File: src/rtl/lcd_pkg.sv
// Shared command codes, FSM state type and frame constants for the LCD command host.
package lcd_pkg;

  localparam int unsigned CMD_W = 3;

  localparam logic [CMD_W-1:0] CMD_WRITE      = 3'd0;
  localparam logic [CMD_W-1:0] CMD_SHIFTUP    = 3'd1;
  localparam logic [CMD_W-1:0] CMD_SHIFTDOWN  = 3'd2;
  localparam logic [CMD_W-1:0] CMD_SHIFTLEFT  = 3'd3;
  localparam logic [CMD_W-1:0] CMD_SHIFTRIGHT = 3'd4;
  localparam logic [CMD_W-1:0] CMD_AVERAGE    = 3'd5;
  localparam logic [CMD_W-1:0] CMD_MIRRORX    = 3'd6;
  localparam logic [CMD_W-1:0] CMD_MIRRORY    = 3'd7;

  localparam int unsigned IMG_WORDS = 64;
  localparam int unsigned CSUM_W    = 14;

  typedef enum logic [2:0] {
    ST_WAIT,
    ST_ISSUE,
    ST_GAP,
    ST_DRAIN,
    ST_FINISH
  } state_e;

endpackage

File: src/rtl/lcd_cmd_fifo.sv
// Circular command buffer; pushes are refused when full, pops when empty.
module lcd_cmd_fifo
  import lcd_pkg::*;
#(
  parameter int unsigned DEPTH = 8
) (
  input  logic             clk,
  input  logic             reset,
  input  logic             push,
  input  logic [CMD_W-1:0] wdata,
  input  logic             pop,
  output logic [CMD_W-1:0] rdata,
  output logic             full,
  output logic             empty
);

  localparam int unsigned AW = (DEPTH > 1) ? $clog2(DEPTH) : 1;
  localparam logic [AW:0] FULL_CNT = (AW + 1)'(DEPTH);

  logic [CMD_W-1:0] mem_q [DEPTH];
  logic [CMD_W-1:0] mem_d [DEPTH];
  logic [AW-1:0]    wr_ptr_q, wr_ptr_d;
  logic [AW-1:0]    rd_ptr_q, rd_ptr_d;
  logic [AW:0]      cnt_q, cnt_d;
  logic             do_push, do_pop;

  assign full  = (cnt_q == FULL_CNT);
  assign empty = (cnt_q == '0);
  assign rdata = mem_q[rd_ptr_q];

  // Next-state for storage, pointers and occupancy count.
  always_comb begin
    do_push  = push && !full;
    do_pop   = pop && !empty;
    mem_d    = mem_q;
    wr_ptr_d = wr_ptr_q;
    rd_ptr_d = rd_ptr_q;
    cnt_d    = cnt_q;
    if (do_push) begin
      mem_d[wr_ptr_q] = wdata;
      wr_ptr_d        = wr_ptr_q + AW'(1);
    end
    if (do_pop) begin
      rd_ptr_d = rd_ptr_q + AW'(1);
    end
    case ({do_push, do_pop})
      2'b10:   cnt_d = cnt_q + (AW + 1)'(1);
      2'b01:   cnt_d = cnt_q - (AW + 1)'(1);
      default: cnt_d = cnt_q;
    endcase
  end

  // Pointer and count registers.
  always_ff @(posedge clk or posedge reset) begin
    if (reset) begin
      wr_ptr_q <= '0;
      rd_ptr_q <= '0;
      cnt_q    <= '0;
    end else begin
      wr_ptr_q <= wr_ptr_d;
      rd_ptr_q <= rd_ptr_d;
      cnt_q    <= cnt_d;
    end
  end

  // Storage needs no reset: entries are only read once the count covers them.
  always_ff @(posedge clk) begin
    mem_q <= mem_d;
  end

endmodule

File: src/rtl/lcd_cmd_host.sv
// LCD command host: queues upstream commands, issues them on the cmd/busy
// handshake, ends the frame after Write, and checks the write-back stream.
module lcd_cmd_host
  import lcd_pkg::*;
#(
  parameter int unsigned DEPTH = 8
) (
  input  logic              clk,
  input  logic              reset,
  input  logic [CMD_W-1:0]  in_cmd,
  input  logic              in_valid,
  output logic              in_ready,
  output logic [CMD_W-1:0]  cmd,
  output logic              cmd_valid,
  input  logic              busy,
  input  logic              done,
  input  logic              IRB_RW,
  input  logic [5:0]        IRB_A,
  input  logic [7:0]        IRB_D,
  output logic              frame_done,
  output logic              frame_err,
  output logic [CSUM_W-1:0] checksum,
  output logic [7:0]        xor_sig
);

  state_e            state_q, state_d;
  logic [CMD_W-1:0]  cmd_q, cmd_d;
  logic              cmd_valid_q, cmd_valid_d;
  logic              wr_sent_q, wr_sent_d;
  logic              frame_err_q, frame_err_d;
  logic [CSUM_W-1:0] checksum_q, checksum_d;
  logic [7:0]        xor_q, xor_d;
  logic [5:0]        exp_a_q, exp_a_d;
  logic [6:0]        wcnt_q, wcnt_d;

  logic              fifo_full, fifo_empty, fifo_pop, fifo_push;
  logic [CMD_W-1:0]  fifo_head;
  logic              enter_finish;

  assign in_ready   = !fifo_full && !wr_sent_q && (state_q != ST_FINISH);
  assign fifo_push  = in_valid && in_ready;
  assign cmd        = cmd_q;
  assign cmd_valid  = cmd_valid_q;
  assign frame_done = (state_q == ST_FINISH);
  assign frame_err  = frame_err_q;
  assign checksum   = checksum_q;
  assign xor_sig    = xor_q;

  lcd_cmd_fifo #(
    .DEPTH(DEPTH)
  ) u_fifo (
    .clk   (clk),
    .reset (reset),
    .push  (fifo_push),
    .wdata (in_cmd),
    .pop   (fifo_pop),
    .rdata (fifo_head),
    .full  (fifo_full),
    .empty (fifo_empty)
  );

  // Issue FSM: pop in WAIT, strobe in ISSUE, enforce a GAP, drain after Write.
  always_comb begin
    state_d      = state_q;
    cmd_d        = '0;
    cmd_valid_d  = 1'b0;
    wr_sent_d    = wr_sent_q;
    fifo_pop     = 1'b0;
    enter_finish = 1'b0;
    case (state_q)
      ST_WAIT: begin
        if (!fifo_empty && !busy) begin
          fifo_pop    = 1'b1;
          cmd_d       = fifo_head;
          cmd_valid_d = 1'b1;
          state_d     = ST_ISSUE;
          if (fifo_head == CMD_WRITE) begin
            wr_sent_d = 1'b1;
          end
        end
      end
      ST_ISSUE: state_d = (cmd_q == CMD_WRITE) ? ST_DRAIN : ST_GAP;
      ST_GAP:   state_d = ST_WAIT;
      ST_DRAIN: begin
        if (done) begin
          state_d      = ST_FINISH;
          enter_finish = 1'b1;
        end
      end
      ST_FINISH: state_d = ST_FINISH;
      default:   state_d = ST_WAIT;
    endcase
  end

  // Write monitor: address order, byte sum/XOR, write count; runs in every state.
  always_comb begin
    frame_err_d = frame_err_q;
    checksum_d  = checksum_q;
    xor_d       = xor_q;
    exp_a_d     = exp_a_q;
    wcnt_d      = wcnt_q;
    if (!IRB_RW) begin
      if (IRB_A != exp_a_q) begin
        frame_err_d = 1'b1;
      end
      checksum_d = checksum_q + CSUM_W'(IRB_D);
      xor_d      = xor_q ^ IRB_D;
      exp_a_d    = exp_a_q + 6'd1;
      if (wcnt_q != 7'd127) begin
        wcnt_d = wcnt_q + 7'd1;
      end
    end
    // The count check uses wcnt_d so a write coincident with done is included.
    if (enter_finish && (wcnt_d != 7'(IMG_WORDS))) begin
      frame_err_d = 1'b1;
    end
  end

  // State, output and monitor registers.
  always_ff @(posedge clk or posedge reset) begin
    if (reset) begin
      state_q     <= ST_WAIT;
      cmd_q       <= '0;
      cmd_valid_q <= 1'b0;
      wr_sent_q   <= 1'b0;
      frame_err_q <= 1'b0;
      checksum_q  <= '0;
      xor_q       <= '0;
      exp_a_q     <= '0;
      wcnt_q      <= '0;
    end else begin
      state_q     <= state_d;
      cmd_q       <= cmd_d;
      cmd_valid_q <= cmd_valid_d;
      wr_sent_q   <= wr_sent_d;
      frame_err_q <= frame_err_d;
      checksum_q  <= checksum_d;
      xor_q       <= xor_d;
      exp_a_q     <= exp_a_d;
      wcnt_q      <= wcnt_d;
    end
  end

endmodule

File: config.mk
export PLATFORM = asap7
export DESIGN_NAME = lcd_cmd_host
export DESIGN_NICKNAME = d
export VERILOG_FILES = /design/src/rtl/lcd_pkg.sv /design/src/rtl/lcd_cmd_fifo.sv /design/src/rtl/lcd_cmd_host.sv
export SDC_FILE = /design/constraint.sdc
export NUM_CORES = 1
export LEC_CHECK = 0
export BUFFER_PORTS_ARGS = -buffer_cell BUFx4_ASAP7_75t_R
export CORE_UTILIZATION = 50
export CORNER = TC
export CTS_BUF_LIST = BUFx8_ASAP7_75t_R
export CTS_CLUSTER_DIAMETER = 20
export CTS_CLUSTER_SIZE = 16
export DETAILED_ROUTE_END_ITERATION = 10
export PLACE_DENSITY = 0.77
export SLEW_MARGIN = 0
export SYNTH_ARGS = -nofsm -noshare
export SYNTH_HDL_FRONTEND = slang
export SYNTH_SLANG_ARGS = --single-unit
File: constraint.sdc
# times in ps, capacitances in fF
create_clock -name clk -period 400 [get_ports clk]
set_input_delay 60 -clock clk [delete_from_list [all_inputs] [get_ports clk]]
set_output_delay 60 -clock clk [all_outputs]
set_load 10 [all_outputs]
Word-level counts from Yosys, hierarchy flattened:

Index checks and enable logic that the tools add are counted.
Widths: inputs -> output; s select.

* latch bits: 0
* ROM bits: 0
* memories: 0
* word-level logic and storage cells: 89
* output and inout bits: 29
* bits in writable memories: 0
* bits in registers: 78

* multipliers: 0
* bitwise logic cells: 3
* multiplexer cells: 22
* equality and inequality tests: 13
* magnitude comparators: 3
* div/mod/pow operators: 0
* reductions and logical operators: 21
* $add $sub $neg: 7
* shift-type cells: 0

Operators with widths (number)
* $bwmux 24: 1
* $mux 3: 7
* $add 14x8->14: 1
* $mux 7: 2
* $ne 7x7->1 const B: 2
* $pmux 3 s4: 1
* $bmux 3 s3: 1
* $demux 3 s3: 1
* $logic_not 3->1: 3
* $ge 4x4->1 const B: 2
* $logic_and 1x1->1: 8
* $mux 1: 8
* $not 3->4: 2
* $pmux 4 s2: 1
* $xor 8x8->8: 1
* $add 7x1->7 const B: 1
* $add 3x1->3 const B: 2
* $add 6x1->6 const B: 1
* $ne 6x6->1: 1
* $add 4x1->4 const B: 1
* $eq 4x4->1 const B: 1
* $logic_not 1->1: 4
* $logic_not 4->1: 1
* $lt 4x1->1 const B: 1
* other kinds (12): 15

Longest topological paths before layout:

Gate-level depths: netlist (run 1).

* word-level depth: 8
* gate-level depth with buffers: 11
* mapped depth without buffers: 11

Modules after synthesis:

A second synthesis (run 1) with hierarchy kept.

* cells, all modules: 481
* area total of the unflattened synthesis: 66.062 sq um

By module, submodules not included
* lcd_cmd_host: area an instance 38.520 sq um, instances 1, cells each 260
* lcd_cmd_fifo: area an instance 27.542 sq um, instances 1, cells each 221

Worst setup path after synthesis (run 1):

No wires, ideal clock.

* path kind: register -> register
* start: register u_fifo.cnt_q[2]
* end: register u_fifo.cnt_q[2]
* data required time: 391.4 ps
* path buffers: 0
* arrival time: 391.6 ps
* path slack: -0.2 ps
* cell stages (with the launch flop): 10
* setup time: 8.6 ps
* path through: DFFASRHQNx1 AND3x1 AOI221x1 NAND2x1 AND2x4 FAx1 INVx1 AND2x2 AO21x1 XNOR2x2

* cells in the longest elaborated chain, start to end: 8
* elaborated cells between the ends (all ways): 18
* those cells by class: add/sub: 2; eq/ne: 3; mux: 3; reduce/logical: 10

RTL lines
* from (decl): line lcd_cmd_fifo.sv:24 `logic [AW:0] cnt_q, cnt_d;`
* from (signal assigned): line lcd_cmd_fifo.sv:62 `cnt_q <= cnt_d;`
* $eq 4x4->1 *: line lcd_cmd_fifo.sv:27 `assign full = (cnt_q == FULL_CNT);`
* $logic_not 1->1 *: line lcd_cmd_host.sv:40 `assign in_ready = !fifo_full && !wr_sent_q && (state_q != ST_FINISH);`
* $logic_and 1x1->1 * (2 in series): line lcd_cmd_host.sv:40
* named net in_ready: line lcd_cmd_host.sv:12 `output logic in_ready,`
* $logic_and 1x1->1 *: line lcd_cmd_host.sv:41 `assign fifo_push = in_valid && in_ready;`
* $logic_and 1x1->1 *: line lcd_cmd_fifo.sv:33 `do_push = push && !full;`
* $eq 2x1->1 / $eq 2x2->1 (equally long branches): line lcd_cmd_fifo.sv:46 `case ({do_push, do_pop})`
* $pmux 4 s2 / $reduce_bool 2->1 (equally long branches)

The timed path passes the listed nets; every way through them passes the cells marked *.
A chain may end at the register's enable or synchronous reset.

Worst setup path in the final report (run 1):

* start: register u_fifo.cnt_q[0]
* end: register u_fifo.cnt_q[2]

* cells in the longest elaborated chain, start to end: 8
* elaborated cells between the ends (all ways): 18
* those cells by class: add/sub: 2; eq/ne: 3; mux: 3; reduce/logical: 10

RTL lines (line)
* $logic_not 4->1 / $eq 4x4->1 (equally long branches): lcd_cmd_fifo.sv:28, lcd_cmd_fifo.sv:27
* $logic_not 1->1 (on tied branches)
* $logic_and 1x1->1 (on tied branches): lcd_cmd_host.sv:72, lcd_cmd_host.sv:40
* $mux 1 / $logic_and 1x1->1 (equally long branches): lcd_cmd_host.sv:72, lcd_cmd_host.sv:40
* $mux 1 / $logic_and 1x1->1 (equally long branches): lcd_cmd_host.sv:70, lcd_cmd_host.sv:41
* $logic_and 1x1->1 (on tied branches): lcd_cmd_fifo.sv:34, lcd_cmd_fifo.sv:33
* $eq 2x1->1 / $eq 2x2->1 (equally long branches): lcd_cmd_fifo.sv:46
* $pmux 4 s2 / $reduce_bool 2->1 (equally long branches)

Parallel ways exist; a longest one is shown, timed or not.

==> metrics.md, run 1 <==
| Metric | Value |
|---|---|
| Status | finished clean |
| Register bit total from synthesis | 78 |
| Max stage delay cell, worst path | DFFASRHQNx1 |
| Count leader, synth | INVx1 |
| Die Width | 12.8 um |
| Yosys top cell area share | 35.0% |
| Slew headroom | 26.5% |
| Total leakage power | 52.5 nW |
| Synth async-reset ratio | 69.2% |
| Die height | 12.8 um |
| Tot GR Track Use | 7.40% |
| CTS Hold Buffers Added | 0 |
| Pwr Total | 0.00118 W |
| DRT Wirelength | 950 um |
| Diode count | 0 |
| PwrDens | 16900 mW/mm^2 |
| CP bufs+invs | 1 |
| WHS Path Cells | 3 |
| DRT iter0 DRCs | 98 |
| F_max | 2930 MHz |
| Cts repair resizes | 0 |
| Non-filler instance count after layout | 590 |
| Clk root buf | BUFx8 |
| Final period utilization | 85.2% |
| Final setup viols | 0 |
| Post-synthesis cell type count | 33 |
| Tmin final | 341 ps |
| TritonCTS Buffers | 9 |
| Layout area overhead | 20.0% |
| Worst EP required | 436 ps |
| Hold_sp | done |
| CTS tree | built |
| Critical path's top delay family | simple AND/OR/NAND/NOR gates |
| Core area | 113 um^2 |
| Critical Path AT | 377 ps |
| Routed length per placed instance | 1.61 um |
| Port bufs | 51 |
| Mapped Cells | 398 |
| DR vias | 3828 |
| Crit path cell chain | AND3x1 > AOI221x1 > NAND2x1 > AND2x4 > FAx1 > INVx1 > AND2x2 > AO21x1 > XNOR2x2 |
| Filler instances | 612 |
| Syn Area/Cell | 0.147 um^2 |
| Max IR drop VDD | 0.00776 V |
| Skew final | 3.23 ps |
| Clk sinks | 78 |
| Hold Path Sink | state_q[1]$_DFFE_PP0P_ |
| Synth area leaders | DFFASRHQNx1 (35%), DFFHQNx1 (12%), XNOR2x2 (9.9%) |
| Synth warn | 1 |
| Vias in the first global route | 3553 |
| First-pass DRT Iterations | 4 |
| DR DRC count | 0 |
| Final hold violations | 0 |
| Yosys top cell by area | DFFASRHQNx1 |
| Max Cap Viol | 0 |
| Setup TNS | 0 ps |
| Synth top cells by count | INVx1 (63), DFFASRHQNx1 (54), NAND2x1 (41), XNOR2x2 (36), OA21x2 (31) |
| Hpwl dp | 719 um |
| Worst reg2reg path startpoint | u_fifo.cnt_q[0]$_DFFE_PP0P_ |
| Global-route wire length before repair | 1.59 mm |
| Nets | 533 |
| Crit path largest cell delay | 71 ps |
| Worst Tran Pin Value | 235 ps |
| Critical R2R Capture | u_fifo.cnt_q[2]$_DFFE_PP0P_ |
| Io pins | 52 |
| Worst-skew pair later-pin latency | 54 ps |
| GPL Wtd Cong | 0.524 |
| H-tree depth | 3 |
| Clock Tree Buf Depth | 2 |
| Initial core utilization | 51.8% |
| Worst reg2reg setup slack | 59 ps |
| Gr ovfl total | 0 |
| Max FO, Critical Path | 9 |
| Share of layout cells above drive strength 1 | 37.7% |
| Post-CTS Setup Inserts | 0 |
| RSZ-0062 raised after global routing | false |
| Clock-pin slew on the worst setup and hold paths | 16 ps |
| Post-route ant nets | 0 |
| # rows | 39 |
| Via-to-Cell Ratio | 6.49 |
| DIE AREA | 164 um^2 |
| Sequential share of the synthesized area | 46.9% |
| Synthesized area | 58.6 um^2 |
| CP startpoint kind | register |
| Endpoint type of the worst setup path | register |
| Cells on worst reg2reg path | 9 |
| Hold/Removal Path Class | primary input to register |
| Placed Cells | 574 |
| Ys flop type | DFFASRHQNx1 |
| Crit Path Category | register to register |
| Largest net degree at the start of global routing | 55 |
| Hold slack | 44.7 ps |
| Pins Over Slew Limit | 0 |
## through the flow
| stage | worst slack (ps) | cell area [um^2] | util [%] |
|---|---|---|---|
| after global placement | 53.6 | 67.9 | 60.0 |
| after CTS | 58.9 | 70.3 | 62.1 |
| final | 59.0 | 70.3 | 62.1 |
| after floorplan | -0.209 | 60.9 | - |
| after detailed placement | 51.8 | 67.9 | 60.0 |
| after global routing | 45.4 | 70.3 | 62.1 |
## metal layers
metal | track usage, % | up-vias | routed length [um] | share of wire [%]
M6 | 0 | 0 | 0 | 0
M1 | - | 1467 | - | -
M3 | 14.1 | 184 | 467 | 49
M4 | 2.16 | 42 | 72 | 7.6
M7 | 0 | - | 0 | 0
M5 | 3.34 | 0 | 38 | 4.0
M2 | 16.9 | 2135 | 372 | 39
## sequential cells by signal, summed over array words and instances, names as in the netlist
signal	flops
checksum	14
cmd	3
cmd_valid	1
exp_a_q	6
frame_err	1
state_q	3
u_fifo.cnt_q	4
u_fifo.mem_q	24
u_fifo.rd_ptr_q	3
u_fifo.wr_ptr_q	3
wcnt_q	7
wr_sent_q	1
xor_sig	8
## cells by family (layout without fill, tap and decap cells)
logic type	Yosys count	in the layout	synth area share [%]
and+or+nand+nor	119	119	18.5
AOI/OAI and AO/OA	80	80	15.4
DFF	78	78	46.9
buffers and inverters	72	133	5.95
xor gates and xnor gates	42	42	11.5
adders and majority gates	6	6	1.72
other	1	54	0.0747
## area by class of cell
cell class | count | area [um^2] | area share, %
tie cells | 54 | 2.36 | 3.36
clock buffers | 12 | 2.10 | 2.99
repair buffers | 54 | 5.47 | 7.78
inverters | 63 | 2.77 | 3.94
well taps | 78 | 2.27 | 3.24
flip-flops and latches | 78 | 27.5 | 39.1
clock inverters | 4 | 0.248 | 0.353
multi-input cells | 247 | 27.6 | 39.2
## worst reg2reg max path, stage delays in order (launching register included)
cell and delay (ps):
DFFASRHQNx1 71, AND3x1 36, AOI221x1 36, NAND2x1 52, AND2x4 34, FAx1 21, INVx1 13, AND2x2 20
AO21x1 17, XNOR2x2 24
## report_power, final
part	total, W	internal [W]	switching [W]
logic	0.000598	0.000276	0.000322
clock network	0.000184	0.000104	0.0000803
registers	0.000402	0.000336	0.0000657
## how the worst max path moves through the flow
stage / startpoint / depth (start not counted) / slack, ps / endpoint
floorplan: u_fifo.cnt_q[2]$_DFFE_PP0P_ / 9 / -0.2 / u_fifo.cnt_q[2]$_DFFE_PP0P_
global placement: IRB_D[0] / 11 / 54 / checksum[7]$_DFFE_PP0N_
detailed placement: IRB_D[0] / 11 / 52 / checksum[7]$_DFFE_PP0N_
CTS: checksum[0]$_DFFE_PP0N_ / 11 / 59 / checksum[7]$_DFFE_PP0N_
global route: u_fifo.cnt_q[0]$_DFFE_PP0P_ / 9 / 45 / u_fifo.cnt_q[2]$_DFFE_PP0P_
finish: u_fifo.cnt_q[0]$_DFFE_PP0P_ / 9 / 59 / u_fifo.cnt_q[2]$_DFFE_PP0P_
## cells in the final DEF (no fill, tap or decap), types with 5 or more instances in the layout
master | synthesis | final
INVx1 | 63 | 63
DFFASRHQNx1 | 54 | 54
TIEHIx1 | 1 | 54
BUFx4 | 0 | 51
NAND2x1 | 41 | 41
XNOR2x2 | 36 | 36
OA21x2 | 31 | 31
DFFHQNx1 | 24 | 24
AND2x2 | 21 | 21
OA211x2 | 18 | 18
OR3x1 | 17 | 17
BUFx8 | 0 | 12
NOR2x1 | 10 | 10
AO21x1 | 9 | 9
OR4x1 | 9 | 9
AND3x1 | 8 | 8
XOR2x2 | 6 | 6
OAI21x1 | 6 | 6
AO22x1 | 5 | 5
Note: power is estimated with default switching activity, not from simulation.
==> run 2, diff against run 1 <==
- PLACE_DENSITY: 0.77 -> 0.76
- SYNTH_HIERARCHICAL: not set -> 1
- SYNTH_MINIMUM_KEEP_SIZE: not set -> 0
==> run 2 against run 1 <==
Register-to-register slack lost 38 ps. Routed wire length grew 17%. Setup slack lost 38 ps. Critical path type unchanged. Cell area grew 9.9%. Via count grew 15%. Power grew 5.2%.
==> metrics.md, run 2 <==
| Metric | Value |
|---|---|
| Status | finished clean |
| Clock-pin slew on the worst setup and hold paths | 17 ps |
| Post-route ant nets | 0 |
| Most frequent cells in the layout | INVx1 (70), DFFASRHQNx1 (54), TIEHIx1 (54), BUFx4 (51) |
| Synth area leaders | DFFASRHQNx1 (31%), DFFHQNx1 (11%), XNOR2x2 (6.6%) |
| Nets | 607 |
| Sw Ratio | 41.2% |
| GPL Wtd Cong | 0.531 |
| Initial core utilization | 50.9% |
| Slew headroom | 35.7% |
| F_max | 2640 MHz |
| Seq pwr share | 32.6% |
| Sequential share of the synthesized area | 41.6% |
| Max FO, Critical Path | 12 |
| Internal | 0.000733 W |
| Worst-skew pair later-pin latency | 54 ps |
| Register bit total from synthesis | 78 |
| Clk sinks | 78 |
| Vias in the first global route | 4281 |
| Min setup slack post-route | 21.5 ps |
| PwrDens | 16100 mW/mm^2 |
| H-tree depth | 3 |
| DR vias | 4407 |
| Synth top cells by count | INVx1 (71), DFFASRHQNx1 (54), AND2x2 (31), AO21x1 (30), NAND2x1 (28) |
| Comb power frac | 52.6% |
| Hold slack | 33.8 ps |
| # rows | 42 |
| Largest register FFs | 24 |
| Clock network fraction of design power | 14.8% |
| Global-route wire length before repair | 1.90 mm |
| Gr ovfl total | 0 |
| RSZ-0062 raised after global routing | false |
| Hpwl dp | 836 um |
| Final setup viols | 0 |
| Final hold violations | 0 |
| Die height | 13.5 um |
| Placed Cells | 655 |
| First-pass DRT Iterations | 4 |
| Clk root buf | BUFx8 |
| DIE AREA | 182 um^2 |
| Io pins | 52 |
| Hold/Removal Path Class | primary input to async pin |
| M3 wire length | 581 um |
| Filler instances | 646 |
| DRT Wirelength | 1.11 mm |
| Skew final | 3.49 ps |
| Syn Area/Cell | 0.137 um^2 |
| Core area | 130 um^2 |
| Critical Path AT | 428 ps |
| Post-CTS Setup Inserts | 0 |
| Layout area overhead | 16.9% |
| Via-to-Cell Ratio | 6.57 |
| CP startpoint kind | register |
| Pins Over Slew Limit | 0 |
| Ys flop type | DFFASRHQNx1 |
| TritonCTS Buffers | 9 |
| Endpoint type of the worst setup path | register |
| Largest net degree at the start of global routing | 45 |
| Worst Tran Pin Value | 206 ps |
| Die Width | 13.5 um |
| Post-synthesis cell type count | 43 |
| Reg with most FFs | u_fifo/mem_q |
| Non-filler instance count after layout | 671 |
| Routed length per placed instance | 1.65 um |
| Max IR drop VDD | 0.00564 V |
| Yosys top cell by area | DFFASRHQNx1 |
| Mapped Cells | 481 |
| Worst EP required | 450 ps |
| Yosys top cell area share | 31.0% |
| Cts repair resizes | 0 |
| Synth warn | 33 |
| Utilization after layout | 59.5% |
| Dpl ws | 26.6 ps |
| Routed length on M4 | 67 um |
| Port bufs | 51 |
| CTS Hold Buffers Added | 0 |
| Total leakage power | 59.6 nW |
| Tmin final | 379 ps |
| DRT iter0 DRCs | 109 |
| Diode count | 0 |
| Count leader, synth | INVx1 |
| Clock Tree Buf Depth | 2 |
| M2 WL | 422 um |
| Crit Path Category | register to register |
| Final period utilization | 94.6% |
| Setup TNS | 0 ps |
| Share of layout cells above drive strength 1 | 36.3% |
| Synthesized area | 66.1 um^2 |
| Tot GR Track Use | 7.87% |
| Synth async-reset ratio | 69.2% |
| Most common cell after layout, fill and taps aside | INVx1 |
| Max Cap Viol | 0 |
| Switching power | 0.000514 W |
| CTS tree | built |
| DR DRC count | 0 |
run 2: logic make-up after synthesis:
logic type	after synthesis	share of synthesized area (%)
simple gates	152	21.5
compound gates	103	17.4
buf+inv	101	8.41
flops	78	41.6
xor+xnor	39	9.58
fa+ha+maj	6	1.41
other cells	2	0.132
run 2: layer usage:
| metal | share of wire (%) | global-route usage, % |
|---|---|---|
| M2 | 38 | 17.0 |
| M6 | 0 | 0 |
| M5 | 3.4 | 2.72 |
| M4 | 6.0 | 1.90 |
| M7 | 0 | 0 |
| M3 | 52 | 16.8 |
run 2: path summary, 6_finish.rpt:
path / startpoint / slack [ps] / to / cells after the start
worst max register to register: u_fifo/cnt_q[2]$_DFFE_PP0P_ / 21 / u_fifo/cnt_q[2]$_DFFE_PP0P_ / 11
worst min register to register: wr_sent_q$_DFFE_PP0P_ / 56 / wr_sent_q$_DFFE_PP0P_ / 1
worst max-delay path: u_fifo/cnt_q[2]$_DFFE_PP0P_ / 21 / u_fifo/cnt_q[2]$_DFFE_PP0P_ / 11
worst min-delay path: reset / 34 / u_fifo/cnt_q[0]$_DFFE_PP0P_ / 2
max in group asynchronous: reset / 296 / exp_a_q[1]$_DFFE_PP0N_ / 2
min in group clk: IRB_RW / 42 / wcnt_q[6]$_DFF_PP0_ / 2
run 2: per-stage QoR:
step | cell area (um^2) | power (W)
after floorplan | 68.6 | 0.000956
after global placement | 74.9 | 0.00106
after detailed placement | 74.9 | 0.00107
after CTS | 77.2 | 0.00125
after global routing | 77.2 | 0.00129
final | 77.2 | 0.00125
run 2: power groups by stage:
stage / sequential [W] / clock (W) / combinational (W)
6_report: 0.000407 / 0.000184 / 0.000656
5_1_grt: 0.000413 / 0.000194 / 0.000682
4_1_cts: 0.000407 / 0.000187 / 0.000658
3_5_place_dp: 0.000413 / 0 / 0.000656
3_3_place_gp: 0.000412 / 0 / 0.000649
2_1_floorplan: 0.000398 / 0 / 0.000558
run 2: worst max-delay path, stage by stage (launching register included):
cell	delay, ps
DFFASRHQNx1	76
NAND3x2	30
NOR2x1	13
INVx1	10
OA211x2	29
AND2x4	30
OAI21x1	19
AND3x1	25
FAx1	41
NAND2x1	28
OA211x2	39
AO221x1	31
run 2: area by class of cell:
cell class | count | area, um^2 | area share, %
tie | 54 | 2.36 | 3.06
tap | 84 | 2.45 | 3.17
timing repair buffer | 61 | 6.08 | 7.87
clock inverter | 5 | 0.394 | 0.510
clock buffer | 11 | 1.92 | 2.49
inverter | 78 | 3.56 | 4.61
multi-input combinational | 300 | 33.0 | 42.7
sequential | 78 | 27.5 | 35.6
